--- src/rtl/riscv_writeback.sv ---
// Writeback stage: arbitrates ALU results and extended load responses into one register-file write port.
// Optional RISCV_WB_SCOREBOARD_EN adds a per-register pending-write vector.
package riscv_wb_pkg;
    typedef enum logic {
        RF_DISABLE = 1'b0,
        RF_WRITE   = 1'b1
    } rf_wen_e;
endpackage

module riscv_writeback
    import riscv_wb_pkg::*;
#(
    parameter int WORD_LENGTH = 32,
    parameter int ADDR_LENGTH = 5
) (
    input  logic                   clk,
    input  logic                   reset_n,
    input  logic                   alu_valid,
    input  logic [ADDR_LENGTH-1:0] alu_rd,
    input  logic [WORD_LENGTH-1:0] alu_data,
    output logic                   alu_ready,
    input  logic                   mem_valid,
    input  logic [ADDR_LENGTH-1:0] mem_rd,
    input  logic [WORD_LENGTH-1:0] mem_data,
    input  logic [2:0]             mem_funct3,
    input  logic [1:0]             mem_byte_off,
    output logic                   mem_ready,
    output rf_wen_e                write_en,
    output logic [ADDR_LENGTH-1:0] write_addr,
    output logic [WORD_LENGTH-1:0] data
`ifdef RISCV_WB_SCOREBOARD_EN
    ,
    output logic [2**ADDR_LENGTH-1:0] pending
`endif
);

    function automatic logic [WORD_LENGTH-1:0] load_extend(
        input logic [2:0]             f3,
        input logic [1:0]             off,
        input logic [WORD_LENGTH-1:0] w
    );
        logic [7:0]  b;
        logic [15:0] h;
        case (off)
            2'd0:    b = w[7:0];
            2'd1:    b = w[15:8];
            2'd2:    b = w[23:16];
            2'd3:    b = w[31:24];
            default: b = w[7:0];
        endcase
        h = off[1] ? w[31:16] : w[15:0];
        case (f3)
            3'b000:  load_extend = {{(WORD_LENGTH-8){b[7]}}, b};
            3'b001:  load_extend = {{(WORD_LENGTH-16){h[15]}}, h};
            3'b100:  load_extend = {{(WORD_LENGTH-8){1'b0}}, b};
            3'b101:  load_extend = {{(WORD_LENGTH-16){1'b0}}, h};
            default: load_extend = w;
        endcase
    endfunction

    logic [ADDR_LENGTH-1:0] r_fifo_rd   [2];
    logic [WORD_LENGTH-1:0] r_fifo_data [2];
    logic                   r_wptr;
    logic                   r_rptr;
    logic [1:0]             r_count;
    logic [1:0]             r_starve_cnt;
    rf_wen_e                r_write_en;
    logic [ADDR_LENGTH-1:0] r_write_addr;
    logic [WORD_LENGTH-1:0] r_data;

    logic                   w_alu_ready;
    logic                   w_mem_ready;
    logic                   w_alu_acc;
    logic                   w_mem_acc;
    logic                   w_pop;
    logic [WORD_LENGTH-1:0] w_ext;

    // Ready generation; nothing is accepted while reset is asserted.
    always_comb begin
        w_alu_ready = 1'b0;
        w_mem_ready = 1'b0;
        if (reset_n) begin
            w_mem_ready = (r_count != 2'd2);
            w_alu_ready = (r_count == 2'd0) || (r_starve_cnt == 2'd3);
        end else begin
            w_mem_ready = 1'b0;
            w_alu_ready = 1'b0;
        end
    end

    assign w_alu_acc = alu_valid & w_alu_ready;
    assign w_mem_acc = mem_valid & w_mem_ready;
    assign w_pop     = (r_count != 2'd0) & ~w_alu_acc;
    assign w_ext     = load_extend(mem_funct3, mem_byte_off, mem_data);

    assign alu_ready  = w_alu_ready;
    assign mem_ready  = w_mem_ready;
    assign write_en   = r_write_en;
    assign write_addr = r_write_addr;
    assign data       = r_data;

    // Two-entry load FIFO holding already-extended data.
    always_ff @(posedge clk) begin
        if (!reset_n) begin
            r_wptr  <= 1'b0;
            r_rptr  <= 1'b0;
            r_count <= 2'd0;
            for (int i = 0; i < 2; i++) begin
                r_fifo_rd[i]   <= {ADDR_LENGTH{1'b0}};
                r_fifo_data[i] <= {WORD_LENGTH{1'b0}};
            end
        end else begin
            if (w_mem_acc) begin
                r_fifo_rd[r_wptr]   <= mem_rd;
                r_fifo_data[r_wptr] <= w_ext;
                r_wptr              <= ~r_wptr;
            end
            if (w_pop) begin
                r_rptr <= ~r_rptr;
            end
            case ({w_mem_acc, w_pop})
                2'b10:   r_count <= r_count + 2'd1;
                2'b01:   r_count <= r_count - 2'd1;
                default: r_count <= r_count;
            endcase
        end
    end

    // Starvation counter: after three pops against a waiting ALU beat, the ALU gets the port.
    always_ff @(posedge clk) begin
        if (!reset_n) begin
            r_starve_cnt <= 2'd0;
        end else if (w_alu_acc || !alu_valid) begin
            r_starve_cnt <= 2'd0;
        end else if (w_pop) begin
            r_starve_cnt <= r_starve_cnt + 2'd1;
        end else begin
            r_starve_cnt <= r_starve_cnt;
        end
    end

    // Registered write port; address/data hold when no beat is selected.
    always_ff @(posedge clk) begin
        if (!reset_n) begin
            r_write_en   <= RF_DISABLE;
            r_write_addr <= {ADDR_LENGTH{1'b0}};
            r_data       <= {WORD_LENGTH{1'b0}};
        end else if (w_alu_acc) begin
            r_write_en   <= (alu_rd != {ADDR_LENGTH{1'b0}}) ? RF_WRITE : RF_DISABLE;
            r_write_addr <= alu_rd;
            r_data       <= alu_data;
        end else if (w_pop) begin
            r_write_en   <= (r_fifo_rd[r_rptr] != {ADDR_LENGTH{1'b0}}) ? RF_WRITE : RF_DISABLE;
            r_write_addr <= r_fifo_rd[r_rptr];
            r_data       <= r_fifo_data[r_rptr];
        end else begin
            r_write_en   <= RF_DISABLE;
            r_write_addr <= r_write_addr;
            r_data       <= r_data;
        end
    end

`ifdef RISCV_WB_SCOREBOARD_EN
    localparam int NREG = 2**ADDR_LENGTH;
    logic [NREG-1:0] w_one;
    logic [NREG-1:0] w_pend_head;
    logic [NREG-1:0] w_pend_tail;
    logic [NREG-1:0] w_pend_out;

    // x0 never counts as pending; the output register only counts when it is actually writing.
    assign w_one       = {{(NREG-1){1'b0}}, 1'b1};
    assign w_pend_head = ((r_count != 2'd0) && (r_fifo_rd[r_rptr] != {ADDR_LENGTH{1'b0}}))
                         ? (w_one << r_fifo_rd[r_rptr]) : {NREG{1'b0}};
    assign w_pend_tail = ((r_count == 2'd2) && (r_fifo_rd[~r_rptr] != {ADDR_LENGTH{1'b0}}))
                         ? (w_one << r_fifo_rd[~r_rptr]) : {NREG{1'b0}};
    assign w_pend_out  = (r_write_en == RF_WRITE) ? (w_one << r_write_addr) : {NREG{1'b0}};
    assign pending     = w_pend_head | w_pend_tail | w_pend_out;
`endif

endmodule

--- config.mk ---
export PLATFORM = ihp-sg13g2
export DESIGN_NAME = riscv_writeback
export DESIGN_NICKNAME = d
export VERILOG_FILES = /design/src/rtl/riscv_writeback.sv
export SDC_FILE = /design/constraint.sdc
export NUM_CORES = 1
export LEC_CHECK = 0
export ABC_CLOCK_PERIOD_IN_PS = 3360
export BUFFER_PORTS_ARGS = -buffer_cell sg13g2_buf_4
export CORE_ASPECT_RATIO = 0.75
export CORE_UTILIZATION = 61
export CTS_CLUSTER_SIZE = 8
export DETAILED_ROUTE_END_ITERATION = 6
export PLACE_DENSITY = 0.87
export SYNTH_ARGS = -nofsm -noshare
export SYNTH_HDL_FRONTEND = slang
export SYNTH_SLANG_ARGS = --single-unit
--- constraint.sdc ---
create_clock -name clk -period 3.36 [get_ports clk]
set_clock_uncertainty 0.05 [all_clocks]
set_input_delay 0.168 -clock clk [delete_from_list [all_inputs] [get_ports clk]]
set_output_delay 0.168 -clock clk [all_outputs]
set_load 0.005 [all_outputs]
--- ihp-sg13g2_excerpts/config.mk ---
# From ihp-sg13g2/config.mk (excerpt)
# A value set with ?= is a default, which the design's own settings replace.
export DONT_USE_CELLS += \
sg13g2_lgcp_1 \
sg13g2_sighold \
sg13g2_slgcp_1 \
sg13g2_dfrbp_2
export IO_PLACER_V ?= Metal2
export IO_PLACER_H ?= Metal3
export CORE_MARGIN ?= 17.5
export PLACE_DENSITY ?= 0.65
export MIN_ROUTING_LAYER    ?= Metal2
export MAX_ROUTING_LAYER    ?= Metal5
--- ihp-sg13g2_excerpts/tech.lef ---
# From ihp-sg13g2/lef/sg13g2_tech.lef (excerpt)
LAYER Metal1
  TYPE ROUTING ;
  DIRECTION HORIZONTAL ;
  PITCH 0.42 ;
  WIDTH 0.16 ;
END Metal1
LAYER Metal2
  TYPE ROUTING ;
  DIRECTION VERTICAL ;
  PITCH 0.48 ;
  WIDTH 0.20 ;
END Metal2
LAYER Metal3
  TYPE ROUTING ;
  DIRECTION HORIZONTAL ;
  PITCH 0.42 ;
  WIDTH 0.20 ;
END Metal3
LAYER Metal4
  TYPE ROUTING ;
  DIRECTION VERTICAL ;
  PITCH 0.48 ;
  WIDTH 0.20 ;
END Metal4
LAYER Metal5
  TYPE ROUTING ;
  DIRECTION HORIZONTAL ;
  PITCH 0.42 ;
  WIDTH 0.20 ;
END Metal5
# From ihp-sg13g2/lef/sg13g2_stdcell.lef (excerpt)
SITE CoreSite
  CLASS CORE ;
  SIZE 0.48 BY 3.78 ;
END CoreSite
--- ihp-sg13g2_excerpts/setRC.tcl ---
# From ihp-sg13g2/setRC.tcl (excerpt)
# Resistance in kohm and capacitance in pF, per um of wire. Final timing uses extracted values instead.
set_layer_rc -layer Metal2 -resistance 2.53519E-03 -capacitance 1.69121E-04
set_layer_rc -layer Metal3 -resistance 1.54329E-03 -capacitance 1.82832E-04
set_layer_rc -layer Metal4 -resistance 6.31424E-04 -capacitance 1.66454E-04
set_layer_rc -layer Metal5 -resistance 6.84051E-04 -capacitance 8.57431E-05
set_wire_rc -signal -resistance 2.07259E-03 -capacitance 1.73072E-04
set_wire_rc -clock -resistance 2.48603E-03 -capacitance 1.44812E-04
--- ihp-sg13g2_excerpts/cells.lib ---
/* Excerpt of the cell library that the flow read, with its values unchanged. It holds, for a
   selection of cell families, the type with the most instances after synthesis of the first run. It
   also covers part of the worst setup path after layout of the first run. Some of that path's arcs
   have their delay table, in full. Of an arc's conditions, only those that set its delay on the
   path are kept. Other cells, attributes and tables are omitted. */
/* ihp-sg13g2/lib/sg13g2_stdcell_typ_1p20V_25C.lib */
library (sg13g2_stdcell_typ_1p20V_25C) {
  delay_model : table_lookup;
  capacitive_load_unit (1,pf);
  leakage_power_unit : "1pW";
  time_unit : "1ns";
  voltage_unit : "1V";
  input_threshold_pct_fall : 50;
  input_threshold_pct_rise : 50;
  nom_temperature : 25;
  nom_voltage : 1.2;
  output_threshold_pct_fall : 50;
  output_threshold_pct_rise : 50;
  slew_lower_threshold_pct_fall : 20;
  slew_lower_threshold_pct_rise : 20;
  slew_upper_threshold_pct_fall : 80;
  slew_upper_threshold_pct_rise : 80;
  operating_conditions (sg13g2_stdcell_typ_1p20V_25C) {
    process : 1;
    temperature : 25;
    voltage : 1.2;
  }
  lu_table_template (TIMING_DELAY_7x7ds1) {
    variable_1 : input_net_transition;
    variable_2 : total_output_net_capacitance;
  }
  cell (sg13g2_a21oi_1) {
    area : 9.072;
    cell_leakage_power : 114.477;
    pin (Y) {
      direction : "output";
      function : "!((A1*A2)+B1)";
    }
    pin (A1) {
      direction : "input";
      capacitance : 0.00301392;
      rise_capacitance : 0.00298592;
      fall_capacitance : 0.00304192;
    }
    pin (A2) {
      direction : "input";
      capacitance : 0.00304949;
      rise_capacitance : 0.00309582;
      fall_capacitance : 0.00300316;
    }
    pin (B1) {
      direction : "input";
      capacitance : 0.00287829;
      rise_capacitance : 0.0029488;
      fall_capacitance : 0.00280779;
    }
  }
  cell (sg13g2_a22oi_1) {
    area : 10.8486;
    pin (Y) {
      direction : "output";
      function : "!((A1*A2)+(B1*B2))";
      timing () {
        related_pin : "B1";
        timing_sense : negative_unate;
        timing_type : combinational;
        when : "(A1 * !A2)";
        cell_rise (TIMING_DELAY_7x7ds1) {
          index_1 ("0.0186, 0.0966, 0.174, 0.3294, 0.6408, 1.263, 2.5074");
          index_2 ("0.001, 0.0234, 0.039, 0.0648, 0.108, 0.18, 0.3");
          values ( \
            "0.0570122, 0.189285, 0.279486, 0.428416, 0.677611, 1.09264, 1.78424", \
            "0.0875936, 0.225227, 0.315707, 0.46484, 0.714441, 1.12967, 1.82213", \
            "0.108453, 0.259634, 0.350844, 0.499918, 0.749359, 1.16515, 1.85599", \
            "0.1374, 0.321113, 0.41991, 0.572738, 0.822456, 1.23777, 1.92887", \
            "0.176961, 0.416226, 0.535882, 0.70812, 0.969771, 1.38781, 2.07851", \
            "0.227735, 0.547114, 0.701041, 0.916426, 1.22169, 1.67299, 2.37297", \
            "0.292571, 0.718108, 0.926576, 1.20906, 1.60081, 2.14383, 2.92616" \
          );
        }
      }
    }
    pin (A1) {
      direction : "input";
      capacitance : 0.00310361;
      rise_capacitance : 0.00308057;
      fall_capacitance : 0.00312665;
    }
    pin (A2) {
      direction : "input";
      capacitance : 0.00309569;
      rise_capacitance : 0.00314706;
      fall_capacitance : 0.00304433;
    }
    pin (B1) {
      direction : "input";
      capacitance : 0.00303787;
      rise_capacitance : 0.00317505;
      fall_capacitance : 0.0029007;
    }
    pin (B2) {
      direction : "input";
      capacitance : 0.00301539;
      rise_capacitance : 0.00307879;
      fall_capacitance : 0.002952;
    }
  }
  cell (sg13g2_dfrbpq_1) {
    area : 48.9888;
    cell_leakage_power : 510.516;
    pin (Q) {
      direction : "output";
      function : "IQ";
    }
    pin (CLK) {
      direction : "input";
      capacitance : 0.00276968;
      rise_capacitance : 0.00296935;
      fall_capacitance : 0.00253673;
    }
    pin (D) {
      direction : "input";
      capacitance : 0.00141962;
      rise_capacitance : 0.00140953;
      fall_capacitance : 0.00142972;
    }
    pin (RESET_B) {
      direction : "input";
      capacitance : 0.00508666;
      rise_capacitance : 0.00509659;
      fall_capacitance : 0.00507838;
    }
    ff (IQ,IQN) {
      clear : "RESET_B'";
      clocked_on : "CLK";
      next_state : "D";
    }
  }
  cell (sg13g2_dlygate4sd3_1) {
    area : 16.3296;
    pin (X) {
      direction : "output";
      function : "A";
      timing () {
        related_pin : "A";
        timing_sense : positive_unate;
        timing_type : combinational;
        cell_rise (TIMING_DELAY_7x7ds1) {
          index_1 ("0.0186, 0.0966, 0.174, 0.3294, 0.6408, 1.263, 2.5074");
          index_2 ("0.001, 0.0234, 0.039, 0.0648, 0.108, 0.18, 0.3");
          values ( \
            "0.345051, 0.422955, 0.467798, 0.540285, 0.660611, 0.859992, 1.19218", \
            "0.385669, 0.463611, 0.508373, 0.581009, 0.70106, 0.900757, 1.23277", \
            "0.415674, 0.493533, 0.53849, 0.610883, 0.731079, 0.930462, 1.26296", \
            "0.461351, 0.539393, 0.584227, 0.656789, 0.776793, 0.976513, 1.30874", \
            "0.528205, 0.60632, 0.651133, 0.723748, 0.843957, 1.04332, 1.37549", \
            "0.623385, 0.701443, 0.746487, 0.818748, 0.938895, 1.13876, 1.4709", \
            "0.743936, 0.822147, 0.867085, 0.939523, 1.05976, 1.25922, 1.59155" \
          );
        }
      }
    }
    pin (A) {
      direction : "input";
      capacitance : 0.00150175;
      rise_capacitance : 0.00148316;
      fall_capacitance : 0.00152035;
    }
  }
  cell (sg13g2_nand2_1) {
    area : 7.2576;
    cell_leakage_power : 81.2456;
    pin (Y) {
      direction : "output";
      function : "!(A*B)";
      timing () {
        related_pin : "A";
        timing_sense : negative_unate;
        timing_type : combinational;
        cell_fall (TIMING_DELAY_7x7ds1) {
          index_1 ("0.0186, 0.0966, 0.174, 0.3294, 0.6408, 1.263, 2.5074");
          index_2 ("0.001, 0.0234, 0.039, 0.0648, 0.108, 0.18, 0.3");
          values ( \
            "0.0301493, 0.124142, 0.187883, 0.29313, 0.469409, 0.762919, 1.25192", \
            "0.0529312, 0.165599, 0.230177, 0.335584, 0.511926, 0.805905, 1.2946", \
            "0.0657727, 0.201198, 0.27019, 0.377409, 0.55381, 0.84744, 1.33675", \
            "0.083334, 0.257155, 0.338092, 0.455491, 0.636576, 0.930417, 1.41947", \
            "0.108238, 0.339725, 0.442995, 0.58445, 0.789091, 1.09727, 1.58804", \
            "0.142924, 0.458353, 0.594399, 0.778627, 1.03151, 1.38982, 1.91688", \
            "0.191579, 0.617376, 0.80621, 1.05328, 1.38733, 1.84044, 2.47157" \
          );
        }
      }
    }
    pin (A) {
      direction : "input";
      capacitance : 0.00288593;
      rise_capacitance : 0.00292764;
      fall_capacitance : 0.00284422;
    }
    pin (B) {
      direction : "input";
      capacitance : 0.00297812;
      rise_capacitance : 0.00309603;
      fall_capacitance : 0.0028602;
    }
  }
}
# --- Yosys cells after proc, flatten, opt, wreduce, memory -nomap -nowiden ---
# Memories as Yosys holds them, arrays and structs flattened. A register that Yosys moved wholly into a read port is not among the register bits.
# Index checks and enable logic that the tools add are counted.
word_totals:
  ff_bits: 44
  mem_bits_rw: 74
  input_bits: 83
  output_inout_bits: 40
  elab_cells: 71
  memories: 2
classes:
  n_addsub: 3
  eq_ne: 10
  muxes: 28
  n_bitwise: 7
  n_reduce_logical: 14
memory_table:
  columns: ["name", "depth", "width", "read_ports", "rd_ports_with_merged_regs", "write_ports", "line_no", "source"]
  rows:
  - ["r_fifo_data", 2, 32, 1, 1, 2, "62", "logic [WORD_LENGTH-1:0] r_fifo_data [2];"]
  - ["r_fifo_rd", 2, 5, 1, 1, 2, "61", "logic [ADDR_LENGTH-1:0] r_fifo_rd [2];"]
op_table:
  columns: ["cell", "count"]
  rows:
  - ["case mux 32 bit (4 select lines)", 1]
  - ["two-way mux 32 bit", 3]
  - ["case mux 8 bit (4 select lines)", 1]
  - ["OR reduction 32 bit", 1]
  - ["two-way mux 1 bit", 18]
  - ["two-way mux 16 bit", 1]
  - ["two-way mux 5 bit", 3]
  - ["nonzero test 5 bit", 2]
  - ["== test 2 bit, second input constant", 4]
  - ["== test 3 bit, second input constant", 2]
  - ["nonzero test 2 bit", 3]
  - ["OR reduction 5 bit", 1]
  - ["adder 2 x 1 -> 2 bit, second input constant", 2]
  - ["== test 2 x 1 -> 1 bit, second input constant", 2]
  - ["logical NOT 2 bit", 2]
  - ["NOT 1 bit", 4]
  - ["case mux 2 bit (2 select lines)", 1]
  - ["bitwise AND 1 bit", 3]
  - ["== test 3 x 1 -> 1 bit, second input constant", 1]
  - ["logical NOT 3 bit", 1]
  - ["logical OR 1 bit", 2]
  - ["!= test 2 bit, second input constant", 1]
  - ["OR reduction 2 bit", 1]
  - ["subtractor 2 x 1 -> 2 bit, second input constant", 1]
  - ["logical NOT 1 bit", 1]

# --- Logic depth before layout (Yosys ltp) ---
# Gate-level depths: netlist of the first run.
logic_depth:
  depth_word: 8
  ltp_mapped: 8
  mapped_depth_nobuf: 4

# --- Worst setup path before layout of the first run ---
# OpenSTA, ideal clock, no wires.
synth_path:
  path_kind: "register to register"
  start: "register r_count[1]"
  end: "register r_data[20] (netlist: data[20])"
  setup_ns: 0.128
  arrival_ns: 0.905
  required_ns: 3.182
  slack_ns: 2.277
  stages_incl_launch_ff: 7
  n_path_buf: 2
  synth_period_minus_slack_ns: 1.083
  cell_sequence: "dfrbpq_1 > or2_1 > buf_8 > a21oi_2 > buf_8 > mux2_1 > o21ai_1"
synth_via:
  elab_chain_len: 7
  elab_cells_between_ends: 9
  cone_classes: "mux (2); bitwise (3); reduce/logical (4)"
synth_rtl:
  columns: ["item", "line_no", "source"]
  rows:
  - ["start: declaration", "65", "logic [1:0] r_count;"]
  - ["start signal: assignment", "122", "2'b10: r_count <= r_count + 2'd1;"]
  - ["start signal: assignment", "123", "2'b01: r_count <= r_count - 2'd1;"]
  - ["start signal: assignment", "124", "default: r_count <= r_count;"]
  - ["logical NOT 2 bit", "84", "w_alu_ready = (r_count == 2'd0) || (r_starve_cnt == 2'd3);"]
  - ["logical OR 1 bit", "84", null]
  - ["two-way mux 1 bit", "82", "if (reset_n) begin"]
  - ["bitwise AND 1 bit", "91", "assign w_alu_acc = alu_valid & w_alu_ready;"]
  - ["NOT 1 bit", "93", "assign w_pop = (r_count != 2'd0) & ~w_alu_acc;"]
  - ["bitwise AND 1 bit", "93", null]
  - ["nonzero test 2 bit (no source line)", null, null]
  - ["end signal: assignment", "147", "r_data <= {WORD_LENGTH{1'b0}};"]
  - ["end signal: assignment", "151", "r_data <= alu_data;"]
  - ["end signal: assignment", "155", "r_data <= r_fifo_data[r_rptr];"]
  - ["end: declaration", "69", "logic [WORD_LENGTH-1:0] r_data;"]
# Parallel ways exist; a longest one is shown, timed or not.
# A chain may end at the register's enable or synchronous reset.

# --- Cells and area after synthesis of the first run, for the excerpt's cell types ---
synth_cell_usage:
  columns: ["cell", "count", "total_area_um2"]
  rows:
  - ["dfrbpq_1", 119, 5829.7]
  - ["a21oi_1", 81, 734.8]
  - ["nand2_1", 75, 544.3]
  - ["a22oi_1", 62, 672.6]
  - ["other types (29)", 392, 4312.8]
  - ["all cells", 729, 12094.3]

# --- Worst setup path after layout of the first run, arc by arc ---
# Loads are pin plus wire capacitance. Wire resistance can move a delay away from a plain table lookup.
layout_path_start:
  path_kind: "input to register"
  input_arrival_ns: 0.1680
layout_path_arcs:
  columns: ["cell", "arc", "edge_in_out", "wire_delay_in_ns", "input_slew_ns", "fanout", "output_load_pF", "arc_delay_ns", "t_out_ns"]
  rows:
  - ["dlygate4sd3_1", "A to X", "rise to rise", 0.0000, 0.0000, 1, 0.0059, 0.3524, 0.5204]
  - ["buf_4", "A to X", "rise to rise", 0.0001, 0.0446, 3, 0.0166, 0.0975, 0.6180]
  - ["buf_1", "A to X", "rise to rise", 0.0001, 0.0341, 8, 0.0316, 0.1448, 0.7629]
  - ["buf_1", "A to X", "rise to rise", 0.0002, 0.1344, 6, 0.0360, 0.1947, 0.9578]
  - ["buf_1", "A to X", "rise to rise", 0.0002, 0.1523, 7, 0.0383, 0.2059, 1.1639]
  - ["buf_1", "A to X", "rise to rise", 0.0007, 0.1616, 8, 0.0366, 0.2038, 1.3684]
  - ["buf_1", "A to X", "rise to rise", 0.0007, 0.1549, 7, 0.0368, 0.2024, 1.5715]
  - ["buf_1", "A to X", "rise to rise", 0.0002, 0.1557, 7, 0.0366, 0.2022, 1.7740]
  - ["buf_1", "A to X", "rise to rise", 0.0002, 0.1547, 8, 0.0384, 0.2071, 1.9813]
  - ["nand2_1", "A to Y", "rise to fall", 0.0004, 0.1621, 1, 0.0099, 0.1160, 2.0977]
  - ["a22oi_1", "B1 to Y", "fall to rise", 0.0002, 0.0890, 1, 0.0028, 0.0954, 2.1933]
layout_capture:
  arrival_ns: 2.1933
  required_ns: 3.5384
  slack_ns: 1.3451

==> key figures, run 1 <==
Outcome
  • Status: complete, but fails checks
  • Failing checks: fanout limit

Worst setup path
  • Worst Setup Path Type: input port to flip-flop
  • Req. time, crit path: 3.54 ns
  • Crit end category: flip-flop
  • Crit Reg-Reg Startpoint: r_count[1]$_SDFFE_PN0P_
  • WP data arrival: 2.19 ns
  • CP Launch Type: input port
  • Critical path startpoint: reset_n
  • Slowest stage delay, CP: 0.35 ns
  • Crit-path max FO: 8
  • Largest delay contributor family on the critical path: buffers and inverters
  • Critical path's slowest cell: dlygate4sd3_1
  • Buf+Inv Stages, Crit Path: 9
  • Most frequent CP cell: buf_1
  • Worst path cell trace: dlygate4sd3_1 > buf_4 > buf_1 > buf_1 > buf_1 > buf_1 > buf_1 > buf_1 > buf_1 > nand2_1 > a22oi_1

Timing
  • Clock period minus final worst setup slack: 2.01 ns
  • RSZ-0062 raised after global routing: no
  • Fin. Hold Viols: 0
  • Sum Neg Setup Slack: 0 ns
  • Final worst path period share: 60.0%
  • Slew HR: 78.1%
  • # setup viols final: 0
  • Max-fanout violation count: 1
  • Fmax: 496 MHz
  • Final Max Tran Viols: 0
  • PnR worst setup slack: 1.35 ns
  • Worst slew pin tran: 0.549 ns

Worst hold path
  • HP Start: mem_data[17]
  • Worst hold path type: input port to flip-flop

Placed design
  • Pre-CTS setup slack: 1.54 ns
  • Gpl congestion: 0.507
  • Number of port buffers: 122
  • DP HPWL: 22.1 mm
  • Area after DPL: 14400 um^2

Synth
  • Seq/Total Area, Yosys: 48.2%
  • Post-Syn Area per Cell: 16.6 um^2
  • Post-synthesis register bit count: 119
  • Post-synthesis cell area: 12100 um^2
  • Yosys cell types: 33
  • Mapped Cells: 729
  • Area leader, netlist: dfrbpq_1
  • Synth area leaders: dfrbpq_1, mux2_1, a21oi_1, a22oi_1, nand2_1
  • Synth top area share: 48.2%
  • Yosys warns: 1

Floorplanning
  • TAP cells: 0
  • Core Area: 19000 um^2
  • Initial Util: 63.6%
  • Boundary pin count: 123
  • Die Wd: 198 um
  • Die Y: 157 um
  • Std-Cell Rows: 31
  • Die area: 31000 um^2

Layout
  • Most frequent cells in the layout: buf_4, dfrbpq_1, tiehi
  • Area Overhead vs Synth: 37.5%
  • Final core utilization: 87.5%
  • Cell area after layout: 16600 um^2
  • Commonest non-fill, non-tap cell in the layout: buf_4
  • # diodes: 0
  • Final #Nets: 1159
  • Share of layout cells above drive strength 1: 16.5%

Power and ir drop
  • Cell Pwr Density: 289 nW/um^2
  • Pwr Total: 4.81 mW
  • LEAKAGE: 321 nW
  • Peak supply drop: 4.41 mV

Route
  • Initial drt markers: 692
  • Vias per inst: 6.48
  • DRT Pass-1 Iters: 4
  • Final ANT Viol Nets: 0
  • Routed Wire Length: 32.3 mm
  • WL/cell: 29.8 um
  • DRC errors left: 0
  • WL Metal2: 16.6 mm
  • WL Metal4: 2.36 mm
  • DR vias: 7016
  • Metal3 wire len: 13.1 mm

Global route
  • Vias in the first global route: 6905
  • Largest net degree at the start of global routing: 17
  • Aggregate global routing overflow: 0
  • Initial antenna violation count: 0
  • First-pass GRT wire length: 49.6 mm
  • GRT Util Overall: 13.9%

CTS
  • CTS tree: built
  • # H-tree levels: 5
  • Max Root-Sink Buffers: 3
  • Post-CTS Resized: 0
  • Sink Count: 119
  • Post-CTS Setup Repair Bufs: 0
  • Worst-path clk slew: 0.03 ns
  • Worst skew pair latency: 0.36 ns
  • Root buf cell: buf_8
  • Cts-stage hold buffer count: 39
  • Clock buffer count from CTS: 49

Run
  • Max-Cap Viols: 0
metrics by stage:
stage / cells / hold slack (ns)
6_report: 1083 / 0.0174
5_1_grt: 1083 / 0.000693
4_1_cts: 1081 / 0.000719
3_5_place_dp: 984 / 0.234
3_3_place_gp: 984 / 0.228
2_1_floorplan: 847 / 0.221
metal layers:
metal	track usage (%)	vias up	share of wire (%)
Metal5	0.135	-	0.59
Metal2	37.5	3319	52
Metal3	19.5	429	41
Metal1	-	3257	-
Metal4	1.01	11	7.3
where the power goes:
group	total [mW]	internal, mW	switching, mW
clock	2.00	1.42	0.583
combinational	0.647	0.310	0.337
sequential	2.17	2.10	0.0614
total	4.81	3.83	0.981
cells by family after synthesis:
group | Yosys count | synth area share [%]
and+or+nand+nor | 252 | 18.6
muxes | 42 | 6.30
AOI/OAI and AO/OA | 202 | 16.9
DFF | 119 | 48.2
other | 1 | 0.0600
xor gates and xnor gates | 3 | 0.360
buffers and inverters | 110 | 9.60
worst register-to-register path, stage by stage, from the launching register on:
cell      delay, ns
dfrbpq_1       0.21
or2_1          0.19
a21oi_2        0.18
buf_1          0.19
buf_1          0.22
buf_1          0.26
mux2_1         0.23
o21ai_1        0.12
cell usage after synthesis, drive strengths merged:
master    n
and4      1
nand4     6
buf      74
or4       1
and3     13
and2     36
a22oi    62
nor2b     2
nor4     16
nand3b    8
o21ai    40
inv      36
nand3    51
nand2    76
xor2      1
xnor2     2
nand2b   18
mux2     42
a221oi   13
nor3      4
or2       2
a21o      4
nor2     18
dfrbpq  119
tiehi     1
a21oi    83
sequential cells by signal (all words and copies together) (netlist names), named ones only:
name          cells
r_wptr            1
write_addr        5
r_count           2
r_starve_cnt      2
r_fifo_rd        10
r_rptr            1
data             32
r_fifo_data      64
write_en          1
layout make-up:
type	instances	area (um^2)
Fill cell	547	2380
Clock inverter	9	49.0
Sequential cell	119	5830
Inverter	36	203
Multi-Input combinational cell	499	5100
Timing Repair Buffer	252	3090
Clock buffer	49	1500
Tie cell	119	864
path summary, 6_finish.rpt:
kind	slack, ns	to	depth (start not counted)
setup / recovery	1.35	r_fifo_data[0][20]$_SDFFCE_PN0P_	11
hold / removal	0.02	r_fifo_data[1][17]$_SDFFCE_PN0P_	3
setup reg to reg	1.56	data[0]$_SDFFE_PN0P_	7
hold reg to reg	0.24	data[28]$_SDFFE_PN0P_	2
(Power assumes the default switching activity.)
==> run 2: changes to the inputs <==
- ABC_CLOCK_PERIOD_IN_PS: 3360 -> 2020
- CORE_UTILIZATION: 61 -> 57
- PLACE_DENSITY: 0.87 -> 0.82
- clock period: 3.36 -> 2.02 ns (I/O delays scaled with it)
==> run 2 against run 1 <==
The flow still finishes with violations (fanout limit). Utilization shrank 5.3 points. Die area grew 5.6%. Worst setup slack lost 1.2 ns. Via count shrank 1.0%. Global-route usage shrank 0.87 points. Critical path depth shrank 2. Register-to-register slack lost 1.4 ns.
==> key figures, run 2 (same netlist as run 1, synthesis figures left out) <==
Layout
  • Final #Nets: 1192 (was 1159)
  • Share of layout cells above drive strength 1: 16.1% (was 16.5%)
  • Post-route insts no fill: 1116 (was 1083)
  • Area Overhead vs Synth: 42.0% (was 37.5%)
  • Commonest non-fill, non-tap cell in the layout: buf_4 (unchanged)
  • Register with the most flip-flops: r_fifo_data (unchanged)
  • Max FFs per register: 64 (unchanged)
  • # diodes: 0 (unchanged)
  • Most frequent cells in the layout: buf_4, dfrbpq_1, tiehi (unchanged)

CTS
  • Worst-path clk slew: 0.02 ns (was 0.03 ns)
  • Clock buffer count from CTS: 49 (unchanged)
  • Worst skew pair latency: 0.36 ns (about the same)
  • Root buf cell: buf_8 (unchanged)
  • # H-tree levels: 5 (unchanged)
  • CTS tree: built (unchanged)
  • Sink Count: 119 (unchanged)
  • Post-CTS Setup Repair Bufs: 0 (unchanged)
  • Max Root-Sink Buffers: 3 (unchanged)
  • Post-CTS Resized: 0 (unchanged)
  • Cts-stage hold buffer count: 74 (was 39)

Timing
  • Clock period minus final worst setup slack: 1.85 ns
  • Slew HR: 81.5% (was 78.1%)
  • Sum Neg Setup Slack: 0 ns (unchanged)
  • WHS: 0.0260 ns (was 0.0174 ns)
  • Fmax: 540 MHz
  • # setup viols final: 0 (unchanged)
  • RSZ-0062 raised after global routing: no (unchanged)
  • Final Max Tran Viols: 0 (unchanged)
  • Max-fanout violation count: 1 (unchanged)
  • Worst slew pin tran: 0.463 ns (was 0.549 ns)
  • Final worst path period share: 91.6%
  • Fin. Hold Viols: 0 (unchanged)

Floorplanning
  • Die Y: 161 um (was 157 um)
  • Initial Util: 57.9% (was 63.6%)
  • Std-Cell Rows: 33 (was 31)
  • Boundary pin count: 123 (unchanged)
  • Die Wd: 203 um (was 198 um)
  • Die area: 32800 um^2 (was 31000 um^2)
  • Core Area: 20900 um^2 (was 19000 um^2)
  • TAP cells: 0 (unchanged)

Worst setup path
  • Req. time, crit path: 2.22 ns (was 3.54 ns)
  • Crit end category: flip-flop (unchanged)
  • Worst path cell trace: dlygate4sd3_1 > buf_4 > buf_1 > nand4_1 > buf_1 > buf_1 > a21oi_1 > a22oi_1 > dlygate4sd3_1 (was dlygate4sd3_1 > buf_4 > buf_1 > buf_1 > buf_1 > buf_1 > buf_1 > buf_1 > buf_1 > nand2_1 > a22oi_1)
  • Levels on crit path: 9 (was 11)
  • Critical path's slowest cell: dlygate4sd3_1 (unchanged)
  • WP data arrival: 2.05 ns (was 2.19 ns)
  • CP Launch Type: input port (unchanged)
  • Worst Setup Path Type: input port to flip-flop (unchanged)
  • Critical path startpoint: reset_n (unchanged)
  • Slowest stage delay, CP: 0.39 ns (was 0.35 ns)
  • Worst R2R Path Depth: 7 (unchanged)
  • Buf+Inv Stages, Crit Path: 6 (was 9)
  • Most frequent CP cell: buf_1 (unchanged)
  • Crit-path max FO: 8 (unchanged)
  • Crit Reg-Reg Startpoint: r_count[0]$_SDFFE_PN0P_ (was r_count[1]$_SDFFE_PN0P_)
  • Largest delay contributor family on the critical path: buffers and inverters (unchanged)

Power and ir drop
  • Cell Pwr Density: 468 nW/um^2 (was 289 nW/um^2)
  • Pwr Total: 8.03 mW (was 4.81 mW)
  • LEAKAGE: 398 nW (was 321 nW)
  • Peak supply drop: 4.75 mV (was 4.41 mV)

Worst hold path
  • HP Start: mem_data[8] (was mem_data[17])
  • WHS Path Cells: 4 (was 3)
  • Worst hold path type: input port to flip-flop (unchanged)

Route
  • Routed Wire Length: 31.8 mm (was 32.3 mm)
  • Final ANT Viol Nets: 0 (unchanged)
  • Vias per inst: 6.22 (was 6.48)
  • DRT Pass-1 Iters: 5 (was 4)
  • Initial drt markers: 694 (was 692)
  • DRC errors left: 0 (unchanged)
  • WL/cell: 28.5 um (was 29.8 um)
  • DR vias: 6943 (was 7016)

Global route
  • Metal3 usage: 18.6% (was 19.5%)
  • GRT Util Overall: 13.1% (was 13.9%)
  • GRT busiest layer: Metal2 (unchanged)
  • Vias in the first global route: 6870 (was 6905)
  • Metal2 Usage GRT: 35.0% (was 37.5%)
  • Largest net degree at the start of global routing: 17 (unchanged)
  • Metal4 Usage GRT: 0.815% (was 1.01%)
  • Initial antenna violation count: 0 (unchanged)
  • Aggregate global routing overflow: 0 (unchanged)
  • First-pass GRT wire length: 49.2 mm (was 49.6 mm)

Outcome
  • Failing checks: fanout limit (unchanged)
  • Status: complete, but fails checks (unchanged)

Placed design
  • Placed cells: 984 (unchanged)
  • DP HPWL: 22.3 mm (was 22.1 mm)
  • Number of port buffers: 122 (unchanged)
  • Gpl congestion: 0.525 (was 0.507)

Run
  • Max-Cap Viols: 0 (unchanged)
[run 2: worst reg2reg max path, stage by stage, from the launching register on]
cell and delay (ns):
dfrbpq_1 0.22, nand2b_2 0.15, nand4_1 0.35, buf_1 0.23
buf_1 0.18, a21oi_1 0.09, a22oi_1 0.07, dlygate4sd3_1 0.39
[run 2: layer usage]
metal / vias up / routed length (um)
Metal5: - / 7
Metal4: 2 / 2100
Metal3: 394 / 13100
Metal2: 3220 / 16600
Metal1: 3327 / -
[run 2: layout make-up]
class	count	area (um^2)
timing repair buffer	285	3630
inverter	36	203
multi-input combinational	499	5100
fill	732	3720
tie	119	864
clock buffer	49	1500
sequential	119	5830
clock inverter	9	49.0
[run 2: power breakdown]
part	switching (mW)	internal (mW)
Combinational	0.559	0.553
Clock	0.963	2.36
Sequential	0.102	3.50
[run 2: through the flow]
stage / utilization (%) / cell area (um^2) / setup WS [ns]
CTS: 82.2 / 17200 / 0.265
floorplan: - / 13000 / 0.937
global route: 82.2 / 17200 / 0.0650
finish: 82.2 / 17200 / 0.169
global placement: 69.0 / 14400 / 0.670
detailed placement: 69.0 / 14400 / 0.588
[run 2: final timing paths]
check / end / slack (ns)
max: r_fifo_data[0][2]$_SDFFCE_PN0P_ / 0.17
min: r_fifo_data[0][8]$_SDFFCE_PN0P_ / 0.03
max reg2reg: r_fifo_data[0][2]$_SDFFCE_PN0P_ / 0.18
min reg2reg: data[6]$_SDFFE_PN0P_ / 0.24
